This run uses the IHP SG13G2 PDK with a modified .lib file. The gates' delay, capacitance and power values were changed, so the results differ from those of the original IHP SG13G2. The other PDK files (.lef, .gds, wire RC) are unchanged.

--- config.mk ---
export PLATFORM = ihp-sg13g2
export DESIGN_NAME = hazard_ctrl_flat
export DESIGN_NICKNAME = d
export VERILOG_FILES = /design/src/rtl/hazard_ctrl_if.sv /design/src/rtl/hazard_ctrl.sv /design/src/flat_wrapper.sv
export SDC_FILE = /design/constraint.sdc
export NUM_CORES = 1
export LEC_CHECK = 0
export BUFFER_PORTS_ARGS = -buffer_cell sg13g2_buf_2
export CORE_AREA = 25 25 95 98
export CTS_BUF_LIST = sg13g2_buf_16
export CTS_CLUSTER_SIZE = 5
export DETAILED_ROUTE_END_ITERATION = 10
export DIE_AREA = 0 0 120 123
export GPL_ROUTABILITY_DRIVEN = 0
export LIB_FILES = /design/modified/sg13g2_stdcell_typ_1p20V_25C.lib
export MAX_ROUTING_LAYER = Metal4
export PLACE_DENSITY = 0.74
export SLEW_MARGIN = 20
export SYNTH_ARGS = -nofsm -noshare
export SYNTH_HDL_FRONTEND = slang
export SYNTH_HIERARCHICAL = 1
export SYNTH_SLANG_ARGS = --single-unit
export TNS_END_PERCENT = 20
--- constraint.sdc ---
create_clock -name clk -period 1.24 [get_ports clk]
set_input_delay 0.062 -clock clk [delete_from_list [all_inputs] [get_ports clk]]
set_output_delay 0.062 -clock clk [all_outputs]
set_load 0.02 [all_outputs]
--- src/rtl/hazard_ctrl_if.sv ---
// Pipeline <-> hazard controller bundle: ID/EX/MEM status in, stall/flush/forward controls out.
interface hazard_ctrl_if #(
  parameter int REG_AW = 3,
  parameter int CNT_W  = 16
);
  logic              id_valid;
  logic [REG_AW-1:0] id_rs1;
  logic [REG_AW-1:0] id_rs2;
  logic              id_use_rs2;
  logic              id_is_mul;
  logic              ex_valid;
  logic [REG_AW-1:0] ex_rd;
  logic              ex_reg_write;
  logic              ex_mem_read;
  logic              ex_branch_taken;
  logic [REG_AW-1:0] mem_rd;
  logic              mem_reg_write;

  logic              stall;
  logic              id_stall;
  logic              bubble_ex;
  logic              ex_hold;
  logic              flush_id;
  logic              pc_redirect;
  logic [1:0]        fwd_a;
  logic [1:0]        fwd_b;
  logic              mul_busy;
  logic [CNT_W-1:0]  stall_count;

  modport master (
    output id_valid, id_rs1, id_rs2, id_use_rs2, id_is_mul,
           ex_valid, ex_rd, ex_reg_write, ex_mem_read, ex_branch_taken,
           mem_rd, mem_reg_write,
    input  stall, id_stall, bubble_ex, ex_hold, flush_id, pc_redirect,
           fwd_a, fwd_b, mul_busy, stall_count
  );

  modport slave (
    input  id_valid, id_rs1, id_rs2, id_use_rs2, id_is_mul,
           ex_valid, ex_rd, ex_reg_write, ex_mem_read, ex_branch_taken,
           mem_rd, mem_reg_write,
    output stall, id_stall, bubble_ex, ex_hold, flush_id, pc_redirect,
           fwd_a, fwd_b, mul_busy, stall_count
  );
endinterface

--- src/rtl/hazard_ctrl.sv ---
// 5-stage pipeline hazard controller: branch squash, load-use stall, multi-cycle
// multiply sequencing, operand forwarding selects and a saturating stall counter.
module hazard_fwd_sel #(
  parameter int REG_AW = 3
) (
  input  logic              use_rs,
  input  logic [REG_AW-1:0] rs,
  input  logic              ex_valid,
  input  logic              ex_reg_write,
  input  logic              ex_mem_read,
  input  logic [REG_AW-1:0] ex_rd,
  input  logic              mem_reg_write,
  input  logic [REG_AW-1:0] mem_rd,
  output logic [1:0]        sel
);
  logic ex_hit, mem_hit;

  // Loads in EX have no result yet; those are covered by the load-use stall.
  assign ex_hit  = ex_valid & ex_reg_write & ~ex_mem_read & (ex_rd != '0) & (ex_rd == rs);
  assign mem_hit = mem_reg_write & (mem_rd != '0) & (mem_rd == rs);

  always_comb begin
    sel = 2'b00;
    if (use_rs) begin
      if (ex_hit)       sel = 2'b01;
      else if (mem_hit) sel = 2'b10;
    end
  end
endmodule

module hazard_ctrl #(
  parameter int REG_AW     = 3,
  parameter int MUL_CYCLES = 4,
  parameter int CNT_W      = 16
) (
  input logic           clk,
  input logic           rstn,
  hazard_ctrl_if.slave  hz
);
  localparam int              MCW      = $clog2(MUL_CYCLES);
  localparam logic [MCW-1:0]  MUL_LOAD = MCW'(MUL_CYCLES - 1);

  typedef enum logic {RUN, MUL} state_t;

  state_t           state;
  logic [MCW-1:0]   mul_cnt;
  logic [CNT_W-1:0] cnt_q;

  logic load_use, branch, mul_start;
  logic stall, id_stall, bubble_ex, ex_hold, flush_id, pc_redirect, mul_busy;

  assign load_use = hz.id_valid & hz.ex_valid & hz.ex_mem_read & hz.ex_reg_write &
                    (hz.ex_rd != '0) &
                    ((hz.ex_rd == hz.id_rs1) | (hz.id_use_rs2 & (hz.ex_rd == hz.id_rs2)));
  assign branch    = hz.ex_valid & hz.ex_branch_taken;
  // A squashed or stalled ID multiply must not enter EX.
  assign mul_start = ~branch & ~load_use & hz.id_valid & hz.id_is_mul;

  always_comb begin
    stall       = 1'b0;
    id_stall    = 1'b0;
    bubble_ex   = 1'b0;
    ex_hold     = 1'b0;
    flush_id    = 1'b0;
    pc_redirect = 1'b0;
    mul_busy    = 1'b0;
    if (state == MUL) begin
      stall    = 1'b1;
      id_stall = 1'b1;
      ex_hold  = 1'b1;
      mul_busy = 1'b1;
    end else if (branch) begin
      pc_redirect = 1'b1;
      flush_id    = 1'b1;
      bubble_ex   = 1'b1;
    end else if (load_use) begin
      stall     = 1'b1;
      id_stall  = 1'b1;
      bubble_ex = 1'b1;
    end
  end

  // MUL covers the MUL_CYCLES-1 cycles after the multiply's first EX cycle.
  always_ff @(posedge clk or negedge rstn) begin
    if (!rstn) begin
      state   <= RUN;
      mul_cnt <= '0;
    end else begin
      case (state)
        RUN: if (mul_start) begin
          state   <= MUL;
          mul_cnt <= MUL_LOAD;
        end
        MUL: begin
          mul_cnt <= mul_cnt - 1'b1;
          if (mul_cnt == MCW'(1)) state <= RUN;
        end
        default: state <= RUN;
      endcase
    end
  end

  always_ff @(posedge clk or negedge rstn) begin
    if (!rstn)                      cnt_q <= '0;
    else if (stall && cnt_q != '1)  cnt_q <= cnt_q + 1'b1;
  end

  logic [1:0][REG_AW-1:0] rs;
  logic [1:0]             use_rs;
  logic [1:0][1:0]        sel;

  assign rs     = {hz.id_rs2, hz.id_rs1};
  assign use_rs = {hz.id_use_rs2, 1'b1};

  for (genvar i = 0; i < 2; i++) begin : g_fwd
    hazard_fwd_sel #(.REG_AW(REG_AW)) u_fwd (
      .use_rs        (use_rs[i]),
      .rs            (rs[i]),
      .ex_valid      (hz.ex_valid),
      .ex_reg_write  (hz.ex_reg_write),
      .ex_mem_read   (hz.ex_mem_read),
      .ex_rd         (hz.ex_rd),
      .mem_reg_write (hz.mem_reg_write),
      .mem_rd        (hz.mem_rd),
      .sel           (sel[i])
    );
  end

  assign hz.stall       = stall;
  assign hz.id_stall    = id_stall;
  assign hz.bubble_ex   = bubble_ex;
  assign hz.ex_hold     = ex_hold;
  assign hz.flush_id    = flush_id;
  assign hz.pc_redirect = pc_redirect;
  assign hz.mul_busy    = mul_busy;
  assign hz.fwd_a       = sel[0];
  assign hz.fwd_b       = sel[1];
  assign hz.stall_count = cnt_q;
endmodule

--- src/flat_wrapper.sv ---
// flat-port wrapper written by rule: the top's interface ports become plain ports
module hazard_ctrl_flat 
#(
  parameter int REG_AW     = 3,
  parameter int MUL_CYCLES = 4,
  parameter int CNT_W      = 16
)
  (clk, rstn, hz_id_valid, hz_id_rs1, hz_id_rs2, hz_id_use_rs2, hz_id_is_mul, hz_ex_valid, hz_ex_rd, hz_ex_reg_write, hz_ex_mem_read, hz_ex_branch_taken, hz_mem_rd, hz_mem_reg_write, hz_stall, hz_id_stall, hz_bubble_ex, hz_ex_hold, hz_flush_id, hz_pc_redirect, hz_fwd_a, hz_fwd_b, hz_mul_busy, hz_stall_count);
  hazard_ctrl_if #(.REG_AW(REG_AW), .CNT_W(CNT_W)) hz_i ();
  input logic clk;
  input logic rstn;
  input wire logic [$bits(hz_i.id_valid)-1:0] hz_id_valid;
  input wire logic [$bits(hz_i.id_rs1)-1:0] hz_id_rs1;
  input wire logic [$bits(hz_i.id_rs2)-1:0] hz_id_rs2;
  input wire logic [$bits(hz_i.id_use_rs2)-1:0] hz_id_use_rs2;
  input wire logic [$bits(hz_i.id_is_mul)-1:0] hz_id_is_mul;
  input wire logic [$bits(hz_i.ex_valid)-1:0] hz_ex_valid;
  input wire logic [$bits(hz_i.ex_rd)-1:0] hz_ex_rd;
  input wire logic [$bits(hz_i.ex_reg_write)-1:0] hz_ex_reg_write;
  input wire logic [$bits(hz_i.ex_mem_read)-1:0] hz_ex_mem_read;
  input wire logic [$bits(hz_i.ex_branch_taken)-1:0] hz_ex_branch_taken;
  input wire logic [$bits(hz_i.mem_rd)-1:0] hz_mem_rd;
  input wire logic [$bits(hz_i.mem_reg_write)-1:0] hz_mem_reg_write;
  output wire logic [$bits(hz_i.stall)-1:0] hz_stall;
  output wire logic [$bits(hz_i.id_stall)-1:0] hz_id_stall;
  output wire logic [$bits(hz_i.bubble_ex)-1:0] hz_bubble_ex;
  output wire logic [$bits(hz_i.ex_hold)-1:0] hz_ex_hold;
  output wire logic [$bits(hz_i.flush_id)-1:0] hz_flush_id;
  output wire logic [$bits(hz_i.pc_redirect)-1:0] hz_pc_redirect;
  output wire logic [$bits(hz_i.fwd_a)-1:0] hz_fwd_a;
  output wire logic [$bits(hz_i.fwd_b)-1:0] hz_fwd_b;
  output wire logic [$bits(hz_i.mul_busy)-1:0] hz_mul_busy;
  output wire logic [$bits(hz_i.stall_count)-1:0] hz_stall_count;
  assign hz_i.id_valid = hz_id_valid;
  assign hz_i.id_rs1 = hz_id_rs1;
  assign hz_i.id_rs2 = hz_id_rs2;
  assign hz_i.id_use_rs2 = hz_id_use_rs2;
  assign hz_i.id_is_mul = hz_id_is_mul;
  assign hz_i.ex_valid = hz_ex_valid;
  assign hz_i.ex_rd = hz_ex_rd;
  assign hz_i.ex_reg_write = hz_ex_reg_write;
  assign hz_i.ex_mem_read = hz_ex_mem_read;
  assign hz_i.ex_branch_taken = hz_ex_branch_taken;
  assign hz_i.mem_rd = hz_mem_rd;
  assign hz_i.mem_reg_write = hz_mem_reg_write;
  assign hz_stall = hz_i.stall;
  assign hz_id_stall = hz_i.id_stall;
  assign hz_bubble_ex = hz_i.bubble_ex;
  assign hz_ex_hold = hz_i.ex_hold;
  assign hz_flush_id = hz_i.flush_id;
  assign hz_pc_redirect = hz_i.pc_redirect;
  assign hz_fwd_a = hz_i.fwd_a;
  assign hz_fwd_b = hz_i.fwd_b;
  assign hz_mul_busy = hz_i.mul_busy;
  assign hz_stall_count = hz_i.stall_count;
  hazard_ctrl #(.REG_AW(REG_AW), .MUL_CYCLES(MUL_CYCLES), .CNT_W(CNT_W)) u_core (.clk(clk), .rstn(rstn), .hz(hz_i));
endmodule
--- ihp-sg13g2_excerpts/config.mk ---
# Excerpt of ihp-sg13g2/config.mk
# The design's config.mk overrides what is set with ?=.
export DONT_USE_CELLS += \
sg13g2_lgcp_1 \
sg13g2_sighold \
sg13g2_slgcp_1 \
sg13g2_dfrbp_2
export IO_PLACER_V ?= Metal2
export IO_PLACER_H ?= Metal3
export MIN_ROUTING_LAYER    ?= Metal2
export MAX_ROUTING_LAYER    ?= Metal5
--- ihp-sg13g2_excerpts/tech.lef ---
# Excerpt of ihp-sg13g2/lef/sg13g2_tech.lef
LAYER Metal1
  TYPE ROUTING ;
  DIRECTION HORIZONTAL ;
  PITCH 0.42 ;
  WIDTH 0.16 ;
END Metal1
LAYER Metal2
  TYPE ROUTING ;
  DIRECTION VERTICAL ;
  PITCH 0.48 ;
  WIDTH 0.20 ;
END Metal2
LAYER Metal3
  TYPE ROUTING ;
  DIRECTION HORIZONTAL ;
  PITCH 0.42 ;
  WIDTH 0.20 ;
END Metal3
LAYER Metal4
  TYPE ROUTING ;
  DIRECTION VERTICAL ;
  PITCH 0.48 ;
  WIDTH 0.20 ;
END Metal4
LAYER Metal5
  TYPE ROUTING ;
  DIRECTION HORIZONTAL ;
  PITCH 0.42 ;
  WIDTH 0.20 ;
END Metal5
# Excerpt of ihp-sg13g2/lef/sg13g2_stdcell.lef
SITE CoreSite
  CLASS CORE ;
  SIZE 0.48 BY 3.78 ;
END CoreSite
--- ihp-sg13g2_excerpts/setRC.tcl ---
# Excerpt of ihp-sg13g2/setRC.tcl
# kohm/um and pF/um, for estimates until the routed wires are extracted.
set_layer_rc -layer Metal2 -resistance 2.53519E-03 -capacitance 1.69121E-04
set_layer_rc -layer Metal3 -resistance 1.54329E-03 -capacitance 1.82832E-04
set_layer_rc -layer Metal4 -resistance 6.31424E-04 -capacitance 1.66454E-04
set_layer_rc -layer Metal5 -resistance 6.84051E-04 -capacitance 8.57431E-05
set_wire_rc -signal -resistance 2.07259E-03 -capacitance 1.73072E-04
set_wire_rc -clock -resistance 2.48603E-03 -capacitance 1.44812E-04
--- ihp-sg13g2_excerpts/modified/cells.lib ---
/* modified .lib: these are not the original PDK's values */
/* Excerpt of the modified library that the flow read. It holds, for a selection of cell families,
   the type with the most instances after synthesis. It also covers part of the worst setup path
   after layout. Delay tables are given for some arcs of that path, cut to the rows and columns near
   its slews and loads. Where several tables fit an arc's edges, the slowest sets its delay; tables
   that set no delay on this path are left out. Further tables are examples, with their first few
   index points only. Everything else is left out. */
/* /design/modified/sg13g2_stdcell_typ_1p20V_25C.lib (modified) */
library (sg13g2_stdcell_typ_1p20V_25C) {
  delay_model : table_lookup;
  capacitive_load_unit (1,pf);
  leakage_power_unit : "1pW";
  time_unit : "1ns";
  voltage_unit : "1V";
  nom_voltage : 1.2;
  power_lut_template (POWER_7x7ds1) {
    variable_1 : input_transition_time;
    variable_2 : total_output_net_capacitance;
  }
  lu_table_template (TIMING_DELAY_7x7ds1) {
    variable_1 : input_net_transition;
    variable_2 : total_output_net_capacitance;
  }
  power_lut_template (passive_POWER_7x1ds1) {
    variable_1 : input_transition_time;
  }
  cell (sg13g2_a21oi_1) {
    area : 9.072;
    cell_leakage_power : 100.74;
    pin (Y) {
      direction : "output";
      function : "!((A1*A2)+B1)";
      timing () {
        related_pin : "A1";
        timing_sense : negative_unate;
        timing_type : combinational;
        cell_rise (TIMING_DELAY_7x7ds1) {
          index_1 ("0.0186, 0.0966, 0.174");
          index_2 ("0.001, 0.0234, 0.039");
          values ( \
            "0.0398737, 0.151898, 0.228426", \
            "0.0617506, 0.179488, 0.256376", \
            "0.0737261, 0.202684, 0.280551" \
          );
        }
      }
    }
    pin (A1) {
      direction : "input";
      capacitance : 0.00301392;
      rise_capacitance : 0.00298592;
      fall_capacitance : 0.00304192;
    }
    pin (A2) {
      direction : "input";
      capacitance : 0.00304949;
      rise_capacitance : 0.00309582;
      fall_capacitance : 0.00300316;
    }
    pin (B1) {
      direction : "input";
      capacitance : 0.00287829;
      rise_capacitance : 0.0029488;
      fall_capacitance : 0.00280779;
    }
  }
  cell (sg13g2_and2_1) {
    area : 9.072;
    pin (X) {
      direction : "output";
      function : "(A*B)";
      timing () {
        related_pin : "A";
        timing_sense : positive_unate;
        timing_type : combinational;
        cell_rise (TIMING_DELAY_7x7ds1) {
          index_1 ("0.0186, 0.0966");
          index_2 ("0.001, 0.0234");
          values ( \
            "0.0808829, 0.1648", \
            "0.120154, 0.205259" \
          );
        }
      }
    }
    pin (A) {
      direction : "input";
      capacitance : 0.0020849;
      rise_capacitance : 0.00208638;
      fall_capacitance : 0.00208341;
    }
    pin (B) {
      direction : "input";
      capacitance : 0.00207962;
      rise_capacitance : 0.00212339;
      fall_capacitance : 0.00203585;
    }
  }
  cell (sg13g2_and3_1) {
    area : 12.7008;
    cell_leakage_power : 126.129;
    pin (X) {
      direction : "output";
      function : "(A*B*C)";
    }
    pin (A) {
      direction : "input";
      capacitance : 0.00207929;
      rise_capacitance : 0.00207345;
      fall_capacitance : 0.00208512;
    }
    pin (B) {
      direction : "input";
      capacitance : 0.00206182;
      rise_capacitance : 0.00209635;
      fall_capacitance : 0.00202728;
    }
    pin (C) {
      direction : "input";
      capacitance : 0.00206843;
      rise_capacitance : 0.00211282;
      fall_capacitance : 0.00202405;
    }
  }
  cell (sg13g2_buf_1) {
    area : 7.2576;
    cell_leakage_power : 82.7377;
    pin (X) {
      direction : "output";
      function : "A";
      timing () {
        related_pin : "A";
        timing_sense : positive_unate;
        timing_type : combinational;
        cell_rise (TIMING_DELAY_7x7ds1) {
          index_1 ("0.0186, 0.0966");
          index_2 ("0.001, 0.0234");
          values ( \
            "0.0422458, 0.0980178", \
            "0.0705282, 0.126844" \
          );
        }
      }
    }
    pin (A) {
      direction : "input";
      capacitance : 0.00224076;
      rise_capacitance : 0.0022698;
      fall_capacitance : 0.00221171;
    }
  }
  cell (sg13g2_dfrbpq_1) {
    area : 48.9888;
    cell_leakage_power : 408.413;
    pin (Q) {
      direction : "output";
      function : "IQ";
    }
    pin (CLK) {
      direction : "input";
      capacitance : 0.00213265;
      rise_capacitance : 0.0022864;
      fall_capacitance : 0.00195328;
      internal_power () {
        rise_power (passive_POWER_7x1ds1) {
          index_1 ("0.0186, 0.0966");
          values ( \
            "0.00817463, 0.00788877" \
          );
        }
      }
    }
    pin (D) {
      direction : "input";
      capacitance : 0.00109311;
      rise_capacitance : 0.00108534;
      fall_capacitance : 0.00110088;
    }
    pin (RESET_B) {
      direction : "input";
      capacitance : 0.00391673;
      rise_capacitance : 0.00392437;
      fall_capacitance : 0.00391035;
    }
    ff (IQ,IQN) {
      clear : "RESET_B'";
      clocked_on : "CLK";
      next_state : "D";
    }
  }
  cell (sg13g2_dfrbpq_2) {
    area : 50.8032;
    pin (Q) {
      direction : "output";
      function : "IQ";
      timing () {
        related_pin : "CLK";
        timing_sense : non_unate;
        timing_type : rising_edge;
        cell_rise (TIMING_DELAY_7x7ds1) {
          index_1 ("0.0186, 0.0966");
          index_2 ("0.001, 0.0468, 0.078");
          values ( \
            "0.244519, 0.349298, 0.412894", \
            "0.299341, 0.404106, 0.467654" \
          );
        }
      }
    }
    pin (CLK) {
      direction : "input";
      capacitance : 0.00213988;
      rise_capacitance : 0.00229388;
      fall_capacitance : 0.0019602;
    }
    pin (D) {
      direction : "input";
      capacitance : 0.00109593;
      rise_capacitance : 0.00108826;
      fall_capacitance : 0.00110359;
    }
    pin (RESET_B) {
      direction : "input";
      capacitance : 0.00395065;
      rise_capacitance : 0.00395863;
      fall_capacitance : 0.00394401;
    }
    ff (IQ,IQN) {
      clear : "RESET_B'";
      clocked_on : "CLK";
      next_state : "D";
    }
  }
  cell (sg13g2_inv_1) {
    area : 5.4432;
    cell_leakage_power : 48.5125;
    pin (Y) {
      direction : "output";
      function : "!(A)";
      timing () {
        related_pin : "A";
        timing_sense : negative_unate;
        timing_type : combinational;
        cell_rise (TIMING_DELAY_7x7ds1) {
          index_1 ("0.0186, 0.0966");
          index_2 ("0.001, 0.0234");
          values ( \
            "0.0191252, 0.0789541", \
            "0.0370451, 0.118462" \
          );
        }
      }
    }
    pin (A) {
      direction : "input";
      capacitance : 0.0031542;
      rise_capacitance : 0.00321112;
      fall_capacitance : 0.00309728;
    }
  }
  cell (sg13g2_mux2_1) {
    area : 18.144;
    cell_leakage_power : 133.023;
    pin (X) {
      direction : "output";
      function : "(!S*A0)+(S*A1)";
      timing () {
        related_pin : "A0";
        timing_sense : positive_unate;
        timing_type : combinational;
        cell_rise (TIMING_DELAY_7x7ds1) {
          index_1 ("0.0186, 0.0966");
          index_2 ("0.001, 0.0234");
          values ( \
            "0.105757, 0.200291", \
            "0.153296, 0.248276" \
          );
        }
      }
    }
    pin (A0) {
      direction : "input";
      capacitance : 0.00308641;
      rise_capacitance : 0.00313354;
      fall_capacitance : 0.00303927;
    }
    pin (A1) {
      direction : "input";
      capacitance : 0.00320192;
      rise_capacitance : 0.00324886;
      fall_capacitance : 0.00315498;
    }
    pin (S) {
      direction : "input";
      capacitance : 0.00560584;
      rise_capacitance : 0.00565721;
      fall_capacitance : 0.00555447;
    }
  }
  cell (sg13g2_nand4_1) {
    area : 10.8864;
    cell_leakage_power : 77.836;
    pin (Y) {
      direction : "output";
      function : "!(A*B*C*D)";
      timing () {
        related_pin : "B";
        timing_sense : negative_unate;
        timing_type : combinational;
        cell_fall (TIMING_DELAY_7x7ds1) {
          index_1 ("0.0186, 0.0966");
          index_2 ("0.001, 0.0234, 0.039");
          values ( \
            "0.0804822, 0.281594, 0.419831", \
            "0.109728, 0.317784, 0.4567" \
          );
        }
      }
      internal_power () {
        related_pin : "D";
        rise_power (POWER_7x7ds1) {
          index_1 ("0.0186, 0.0966");
          index_2 ("0.001, 0.0234");
          values ( \
            "0.00152954, 0.00150497", \
            "0.00139703, 0.00145045" \
          );
        }
      }
    }
    pin (A) {
      direction : "input";
      capacitance : 0.00264135;
      rise_capacitance : 0.00267027;
      fall_capacitance : 0.00261241;
    }
    pin (B) {
      direction : "input";
      capacitance : 0.00276951;
      rise_capacitance : 0.00285842;
      fall_capacitance : 0.00268059;
    }
    pin (C) {
      direction : "input";
      capacitance : 0.00278674;
      rise_capacitance : 0.00288735;
      fall_capacitance : 0.00268614;
    }
    pin (D) {
      direction : "input";
      capacitance : 0.00275939;
      rise_capacitance : 0.00287157;
      fall_capacitance : 0.00264723;
    }
  }
  cell (sg13g2_nor2_1) {
    area : 7.2576;
    cell_leakage_power : 53.071;
    pin (Y) {
      direction : "output";
      function : "!(A+B)";
      timing () {
        related_pin : "A";
        timing_sense : negative_unate;
        timing_type : combinational;
        cell_rise (TIMING_DELAY_7x7ds1) {
          index_1 ("0.0186, 0.0966");
          index_2 ("0.001, 0.0234");
          values ( \
            "0.0511764, 0.210959", \
            "0.0800449, 0.248929" \
          );
        }
      }
    }
    pin (A) {
      direction : "input";
      capacitance : 0.00361841;
      rise_capacitance : 0.00358449;
      fall_capacitance : 0.00365232;
    }
    pin (B) {
      direction : "input";
      capacitance : 0.00347368;
      rise_capacitance : 0.0035614;
      fall_capacitance : 0.00338595;
    }
  }
  cell (sg13g2_o21ai_1) {
    area : 9.072;
    cell_leakage_power : 83.5824;
    pin (Y) {
      direction : "output";
      function : "!((A1+A2)*B1)";
      timing () {
        related_pin : "A1";
        timing_sense : negative_unate;
        timing_type : combinational;
        cell_rise (TIMING_DELAY_7x7ds1) {
          index_1 ("0.0186, 0.0966");
          index_2 ("0.001, 0.0234");
          values ( \
            "0.0755309, 0.252699", \
            "0.107744, 0.289316" \
          );
        }
      }
    }
    pin (A1) {
      direction : "input";
      capacitance : 0.00401214;
      rise_capacitance : 0.00412237;
      fall_capacitance : 0.00390191;
    }
    pin (A2) {
      direction : "input";
      capacitance : 0.00397531;
      rise_capacitance : 0.00419777;
      fall_capacitance : 0.00375286;
    }
    pin (B1) {
      direction : "input";
      capacitance : 0.00381946;
      rise_capacitance : 0.00392655;
      fall_capacitance : 0.00371237;
    }
  }
  cell (sg13g2_or2_1) {
    area : 9.072;
    cell_leakage_power : 62.0433;
    pin (X) {
      direction : "output";
      function : "(A+B)";
      timing () {
        related_pin : "A";
        timing_sense : positive_unate;
        timing_type : combinational;
        cell_rise (TIMING_DELAY_7x7ds1) {
          index_1 ("0.0186, 0.0966");
          index_2 ("0.001, 0.0234");
          values ( \
            "0.0755314, 0.163937", \
            "0.125331, 0.214438" \
          );
        }
      }
    }
    pin (A) {
      direction : "input";
      capacitance : 0.00204906;
      rise_capacitance : 0.00204122;
      fall_capacitance : 0.0020569;
    }
    pin (B) {
      direction : "input";
      capacitance : 0.00190661;
      rise_capacitance : 0.00194964;
      fall_capacitance : 0.00186357;
    }
  }
  cell (sg13g2_tiehi) {
    area : 7.2576;
    cell_leakage_power : 27.2911;
    pin (L_HI) {
      direction : "output";
      function : "1";
    }
  }
  cell (sg13g2_xnor2_1) {
    area : 14.5152;
    cell_leakage_power : 107.122;
    pin (Y) {
      direction : "output";
      function : "!(A^B)";
      timing () {
        related_pin : "B";
        timing_sense : positive_unate;
        timing_type : combinational;
        when : "A";
        cell_fall (TIMING_DELAY_7x7ds1) {
          index_1 ("0.0966, 0.174, 0.3294");
          index_2 ("0.001, 0.0234");
          values ( \
            "0.118512, 0.225288", \
            "0.142213, 0.250308", \
            "0.176193, 0.287296" \
          );
        }
      }
      internal_power () {
        related_pin : "B";
        rise_power (POWER_7x7ds1) {
          index_1 ("0.0186, 0.0966, 0.174");
          index_2 ("0.001, 0.0234");
          values ( \
            "0.00739783, 0.00736709", \
            "0.00708425, 0.00723086", \
            "0.00708944, 0.00724383" \
          );
        }
      }
    }
    pin (A) {
      direction : "input";
      capacitance : 0.00579044;
      rise_capacitance : 0.00582463;
      fall_capacitance : 0.00575626;
    }
    pin (B) {
      direction : "input";
      capacitance : 0.00524096;
      rise_capacitance : 0.0052629;
      fall_capacitance : 0.00521902;
    }
  }
}
# results with the modified .lib
== Word level (Yosys, flattened, before mapping) ==
Index checks and enable logic that the tools add are counted.

* Flip-flop bits (word level): 19
* Logic and storage cells: 56
* Output and inout bits: 27

* $add $sub $neg: 2
* Equal/unequal tests: 7
* Reductions and logical operators: 3
* Bitwise operators: 23
* Muxes and demuxes: 18

{| class="wikitable"
|+ Operator list
! kind !! number
|-
| bitwise AND 1 bit || 18
|-
| adder 16 x 1 -> 16 bit, second input constant || 1
|-
| != test 16 bit, second input constant || 1
|-
| == test 3 bit || 4
|-
| two-way mux 2 bit || 6
|-
| two-way mux 1 bit || 10
|-
| nonzero test 3 bit || 2
|-
| inverter 1 bit || 4
|-
| one-hot mux 2 bit (2 select lines) || 1
|-
| == test 2 x 1 -> 1 bit, second input constant || 1
|-
| != test 2 x 1 -> 1 bit, second input constant || 1
|-
| one-hot mux 1 bit (2 select lines) || 1
|-
| subtractor 2 x 1 -> 2 bit, second input constant || 1
|-
| logical AND 1 bit || 1
|-
| bitwise OR 1 bit || 1
|}

== Logic depth before layout (Yosys ltp) ==
* Word-level depth: 11
* Mapped depth: 7

== By module ==
The synthesis kept the hierarchy.

{| class="wikitable"
|+ By module, submodules not included
! module !! instances !! area each (um^2) !! cells each
|-
| hazard_ctrl || 1 || 1789.0 || 95
|-
| hazard_fwd_sel || 2 || 196.0 || 18
|}

== Worst setup path after synthesis ==
Ideal clock, no wire load.

* Path type: reg2reg
* Start: register u_core.state
* End: register u_core.cnt_q[8], in the netlist u_core/hz.stall_count[8]
* Slack: -0.258 ns
* Data arrival time: 1.309 ns
* Data required time: 1.051 ns
* Setup time: 0.189 ns
* Buffers on the path: 1
* Clock period less this slack: 1.498 ns
* Stages on the path, launching flop included: 8
* Cell sequence: dfrbpq_1 > inv_1 > and3_1 > a21o_1 > nor3_2 > buf_8 > nand3_1 > xnor2_1

* Longest elaborated chain between the ends: 2

{| class="wikitable"
|+ Ends and longest elaborated chain
! item !! line !! RTL
|-
| start, declared || hazard_ctrl.sv:45 || <nowiki>state_t state;</nowiki>
|-
| start signal, assigned || hazard_ctrl.sv:86 || <nowiki>state <= RUN;</nowiki>
|-
| start signal, assigned || hazard_ctrl.sv:91 || <nowiki>state <= MUL;</nowiki>
|-
| start signal, assigned || hazard_ctrl.sv:96 || <nowiki>if (mul_cnt == MCW'(1)) state <= RUN;</nowiki>
|-
| two-way mux 1 bit || hazard_ctrl.sv:67 || <nowiki>if (state == MUL) begin</nowiki>
|-
| logical AND 1 bit || hazard_ctrl.sv:105 || <nowiki>else if (stall && cnt_q != '1) cnt_q <= cnt_q + 1'b1;</nowiki>
|-
| end signal, assigned || hazard_ctrl.sv:105 ||
|-
| end, declared || hazard_ctrl.sv:47 || <nowiki>logic [CNT_W-1:0] cnt_q;</nowiki>
|}

Every way passes these cells.
A chain may end at the register's enable or synchronous reset.

== Worst setup path in the final report ==
* Start: register u_core.cnt_q[3], in the netlist u_core/hz.stall_count[3]
* End: register u_core.cnt_q[12], in the netlist u_core/hz.stall_count[12]

* Longest elaborated chain between the ends: 2

{| class="wikitable"
|+ Ends and longest elaborated chain
! item
|-
| branches (longest 2 deep; another with adder 16 x 1 -> 16 bit)
|}

Parallel ways; which one is timed is not known.

== Use of the excerpt's cells after synthesis ==
{| class="wikitable"
|+ Instances and area
! cell type !! number !! area of all instances (um^2)
|-
| xnor2_1 || 23 || 333.8
|-
| dfrbpq_1 || 19 || 930.8
|-
| nand4_1 || 9 || 98.0
|-
| and3_1 || 7 || 88.9
|-
| inv_1 || 7 || 38.1
|-
| nor2_1 || 6 || 43.5
|-
| a21oi_1 || 5 || 45.4
|-
| and2_1 || 5 || 45.4
|-
| o21ai_1 || 4 || 36.3
|-
| or2_1 || 3 || 27.2
|-
| buf_1 || 3 || 21.8
|-
| mux2_1 || 1 || 18.1
|-
| tiehi || 1 || 7.3
|-
| other types (14) || 38 || 446.3
|-
| all cells || 131 || 2180.9
|}

== Slew, load and delay along the final worst setup path ==
Extracted parasitics: loads include the wires, and delays are computed at the effective capacitance, not at the whole load.

* Path type: reg2reg
* Clock arrival at the launching flip-flop: 0.1094 ns

{| class="wikitable"
|+ Arcs
! cell type !! timing arc !! edges !! wire delay to the input (ns) !! input slew (ns) !! fanout !! load capacitance (pF) !! cell delay (ns)
|-
| dfrbpq_2 || CLK -> Q || rise -> rise || 0.0000 || 0.0166 || 2 || 0.0083 || 0.2598
|-
| and4_2 || C -> X || rise -> rise || 0.0001 || 0.0465 || 3 || 0.0128 || 0.2440
|-
| buf_1 || A -> X || rise -> rise || 0.0001 || 0.0722 || 2 || 0.0069 || 0.0764
|-
| and2_1 || A -> X || rise -> rise || 0.0001 || 0.0328 || 2 || 0.0060 || 0.1066
|-
| and3_1 || B -> X || rise -> rise || 0.0000 || 0.0456 || 3 || 0.0128 || 0.1826
|-
| nand4_1 || B -> Y || rise -> fall || 0.0002 || 0.0834 || 1 || 0.0058 || 0.1495
|-
| xnor2_1 || B -> Y || fall -> fall || 0.0000 || 0.1314 || 1 || 0.0027 || 0.1374
|}

* Data arrival time: 1.2663 ns
* Data required time: 1.1703 ns
* Slack: -0.0960 ns

# results with the modified .lib
==> impl_metrics.ini <==
[flow_run]
drv_cap = 0

[floorplan]
initial_core_util_pct = 46.4
coreArea_sq_um = 4700
n_tap_cell = 0
die_x_microns = 120
dieHeight_microns = 123
rows = 18
ios = 49
die_area_sq_um = 14800

[pwr]
powerDensity_nw_per_um2 = 633
peakVddDrop_uv = 7570
leakage_nw = 68.2

[critical_path]
path_buf_inv = 1
startpoint_type = flip-flop
slowest_stage = dfrbpq_2
critPathKind = flip-flop to flip-flop
cpLargestDelayFamily = simple AND/OR/NAND/NOR gates
cp.depth = 6
setup.worst_path.end_class = flip-flop
required_ns = 1.17
arrival_ns = 1.27
slowest_delay_ns = 0.26
path_cells = and4_2, buf_1, and2_1, and3_1, nand4_1, xnor2_1
crit_fanout = 3
r2r_cells = 6

[global_route]
use_metal3_pct = 6.69
track_usage_pct = 7.29
grt_overflow_total = 0
grt_max_degree = 9
top_usage_layer = Metal2
antenna_found_initial = 0
grtUsagemetal4_pct = 0.0616
grt_pass1_wl_microns = 8680
grt_pass1_vias = 1298
grt_use_metal2_pct = 15.3

[finish]
area_delta_synth_final_pct = 48.3
n_antenna_cell = 0
nFillCells = 225
layout-drive-gt1-share_pct = 34.6
fin_util_pct = 68.8
nNetsFinal = 253
final_cells = 231

[synth]
synth.most_common_cell = xnor2_1
yosys-top-cells-area = dfrbpq_1 (43%), xnor2_1 (15%), nand4_1 (4.5%), and3_1 (4.1%), xor2_1 (4.0%)
yosys_warnings = 6
ys_seq_elements = 19
synth_cell_types = 27
synth_common_cells = xnor2_1 (23), dfrbpq_1 (19), nand4_1 (9)
avgSynthCellArea_sq_um = 16.6
synth-seq-area-share_pct = 42.7
yosysTopAreaCell = dfrbpq_1
synth_top_cell_area_share_pct = 42.7
synthCells = 131
syn_area_sq_um = 2180
synth_ff_type = dfrbpq_1

[drt]
wl_metal2_microns = 3720
detail-route-antenna-nets = 0
wl_metal3_microns = 1890
vias = 1244
drc = 0
routedWlPerCell_microns = 24.5
drt_iter0_markers = 44
dr_wl_metal4_microns = 60
avgViaCountPerCell = 5.39
drt_wl_total_microns = 5660
drt-pass1-iter-count = 4

[timing]
drv_fanout = 0
max_slew.worst_pin.slew_ns = 0.186
fin_hold_ws_ns = 0.182
finClkSkew_ns = 0.000780
fin_setup_tns_ns = -0.737
slew_viol_final = 0
post-route-min-period_ns = 1.34
rsz0062_at_grt = true
fin_crit_sh_pct = 108
setup_viol = 15
setup_ws_ns = -0.0960
finalHoldViolCount = 0
max-slew-margin-rel_pct = 92.6
fmax_ghz = 0.748

[clock_tree]
htreeDepth = 2
clk_pin_slew_ns = 0.02
cts_buffers = 5
tritoncts = built
ctsHoldBuffers = 0
cts_num_sinks = 19
clkLatencyLatePin_ns = 0.11
clk_path_buf_depth = 2
root_buffer = buf_16

[status]
violations = setup timing
status = finished with violations

[min_path]
hp-class = input pin to async pin

[place]
place_hpwl_microns = 4850
placed_cells = 222
io_buffers = 48
==> state kept, by name (all words and copies together), names as in the netlist <==
| name | cells |
|---|---|
| u_core/mul_cnt | 2 |
| u_core/state | 1 |
| u_core/hz.stall_count | 16 |
==> placed cells by master, fill, tap and decap left out, types with 2 or more instances in the layout <==
master	count
nor3_2	2
o21ai_1	4
inv_1	8
nand2b_1	3
nand3_1	7
buf_16	5
a21o_1	2
nand2_1	5
and3_2	2
a21oi_1	5
nor4_2	2
nand2_2	3
dfrbpq_1	9
and2_1	5
buf_2	51
nand4_1	9
nor2_1	5
dfrbpq_2	10
tiehi	2
or2_1	3
xnor2_1	23
buf_1	43
and3_1	6
a221oi_1	2
xor2_1	6
==> metrics by stage <==
| stage | area (sq um) | setup slack (ns) | total power, mW |
|---|---|---|---|
| floorplan | 2210 | -0.131 | 1.22 |
| finish | 3240 | -0.0960 | 2.05 |
| global route | 3240 | -0.163 | 2.17 |
| global placement | 2960 | -0.0626 | 1.46 |
| detailed placement | 2960 | -0.114 | 1.49 |
| CTS | 3220 | -0.0992 | 2.07 |
==> repair_timing <==
item	4_1_cts	5_1_grt
setup endpoints to repair	16	16
setup buffers	1	1
hold endpoints to repair	0	0
gates resized for setup	6	1
pin swaps	8	4
==> power by group <==
| part | switching [mW] | total (mW) | internal, mW |
|---|---|---|---|
| Combinational | 0.446 | 0.678 | 0.232 |
| Clock | 0.182 | 0.554 | 0.372 |
| Sequential | 0.0400 | 0.816 | 0.776 |
| Total | 0.668 | 2.05 | 1.38 |
==> final cells by class <==
type	count	area, sq um	share of cell area, %
Sequential cell	19	949	29.3
Tie cell	2	14.5	0.449
Clock inverter	2	10.9	0.337
Multi-Input combinational cell	100	1180	36.5
Clock buffer	5	227	7.01
Inverter	7	39.9	1.23
Timing Repair Buffer	96	813	25.1
==> per-layer routing <==
layer	share of wire (%)	vias up
Metal3	33	20
Metal5	0	-
Metal4	1.1	0
Metal1	-	666
Metal2	66	558
==> cell families (layout without fill, tap and decap cells) <==
logic type / count (synthesis) / in the layout / synth area share (%)
muxes: 1 / 1 / 0.832
and+or+nand+nor: 56 / 56 / 26.3
buffers and inverters: 11 / 110 / 3.83
AOI/OAI and AO/OA: 14 / 14 / 6.74
DFF: 19 / 19 / 42.7
other: 1 / 2 / 0.333
xor gates and xnor gates: 29 / 29 / 19.3
==> worst register-to-register path, stage by stage (launching register included) <==
cell,delay [ns]
dfrbpq_2,0.26
and4_2,0.24
buf_1,0.08
and2_1,0.11
and3_1,0.18
nand4_1,0.15
xnor2_1,0.14
==> worst paths after layout <==
path | start | to | slack (ns)
hold reg to reg | u_core/hz.stall_count[15] | u_core/hz.stall_count[15] | 0.41
hold / removal | rstn | u_core/hz.stall_count[8] | 0.18
setup / recovery | u_core/hz.stall_count[3] | u_core/hz.stall_count[12] | -0.1
min in group clk | hz_ex_branch_taken | u_core/state | 0.29
max in group asynchronous | rstn | u_core/state | 0.81
setup reg to reg | u_core/hz.stall_count[3] | u_core/hz.stall_count[12] | -0.1
(Power assumes the default switching activity.)
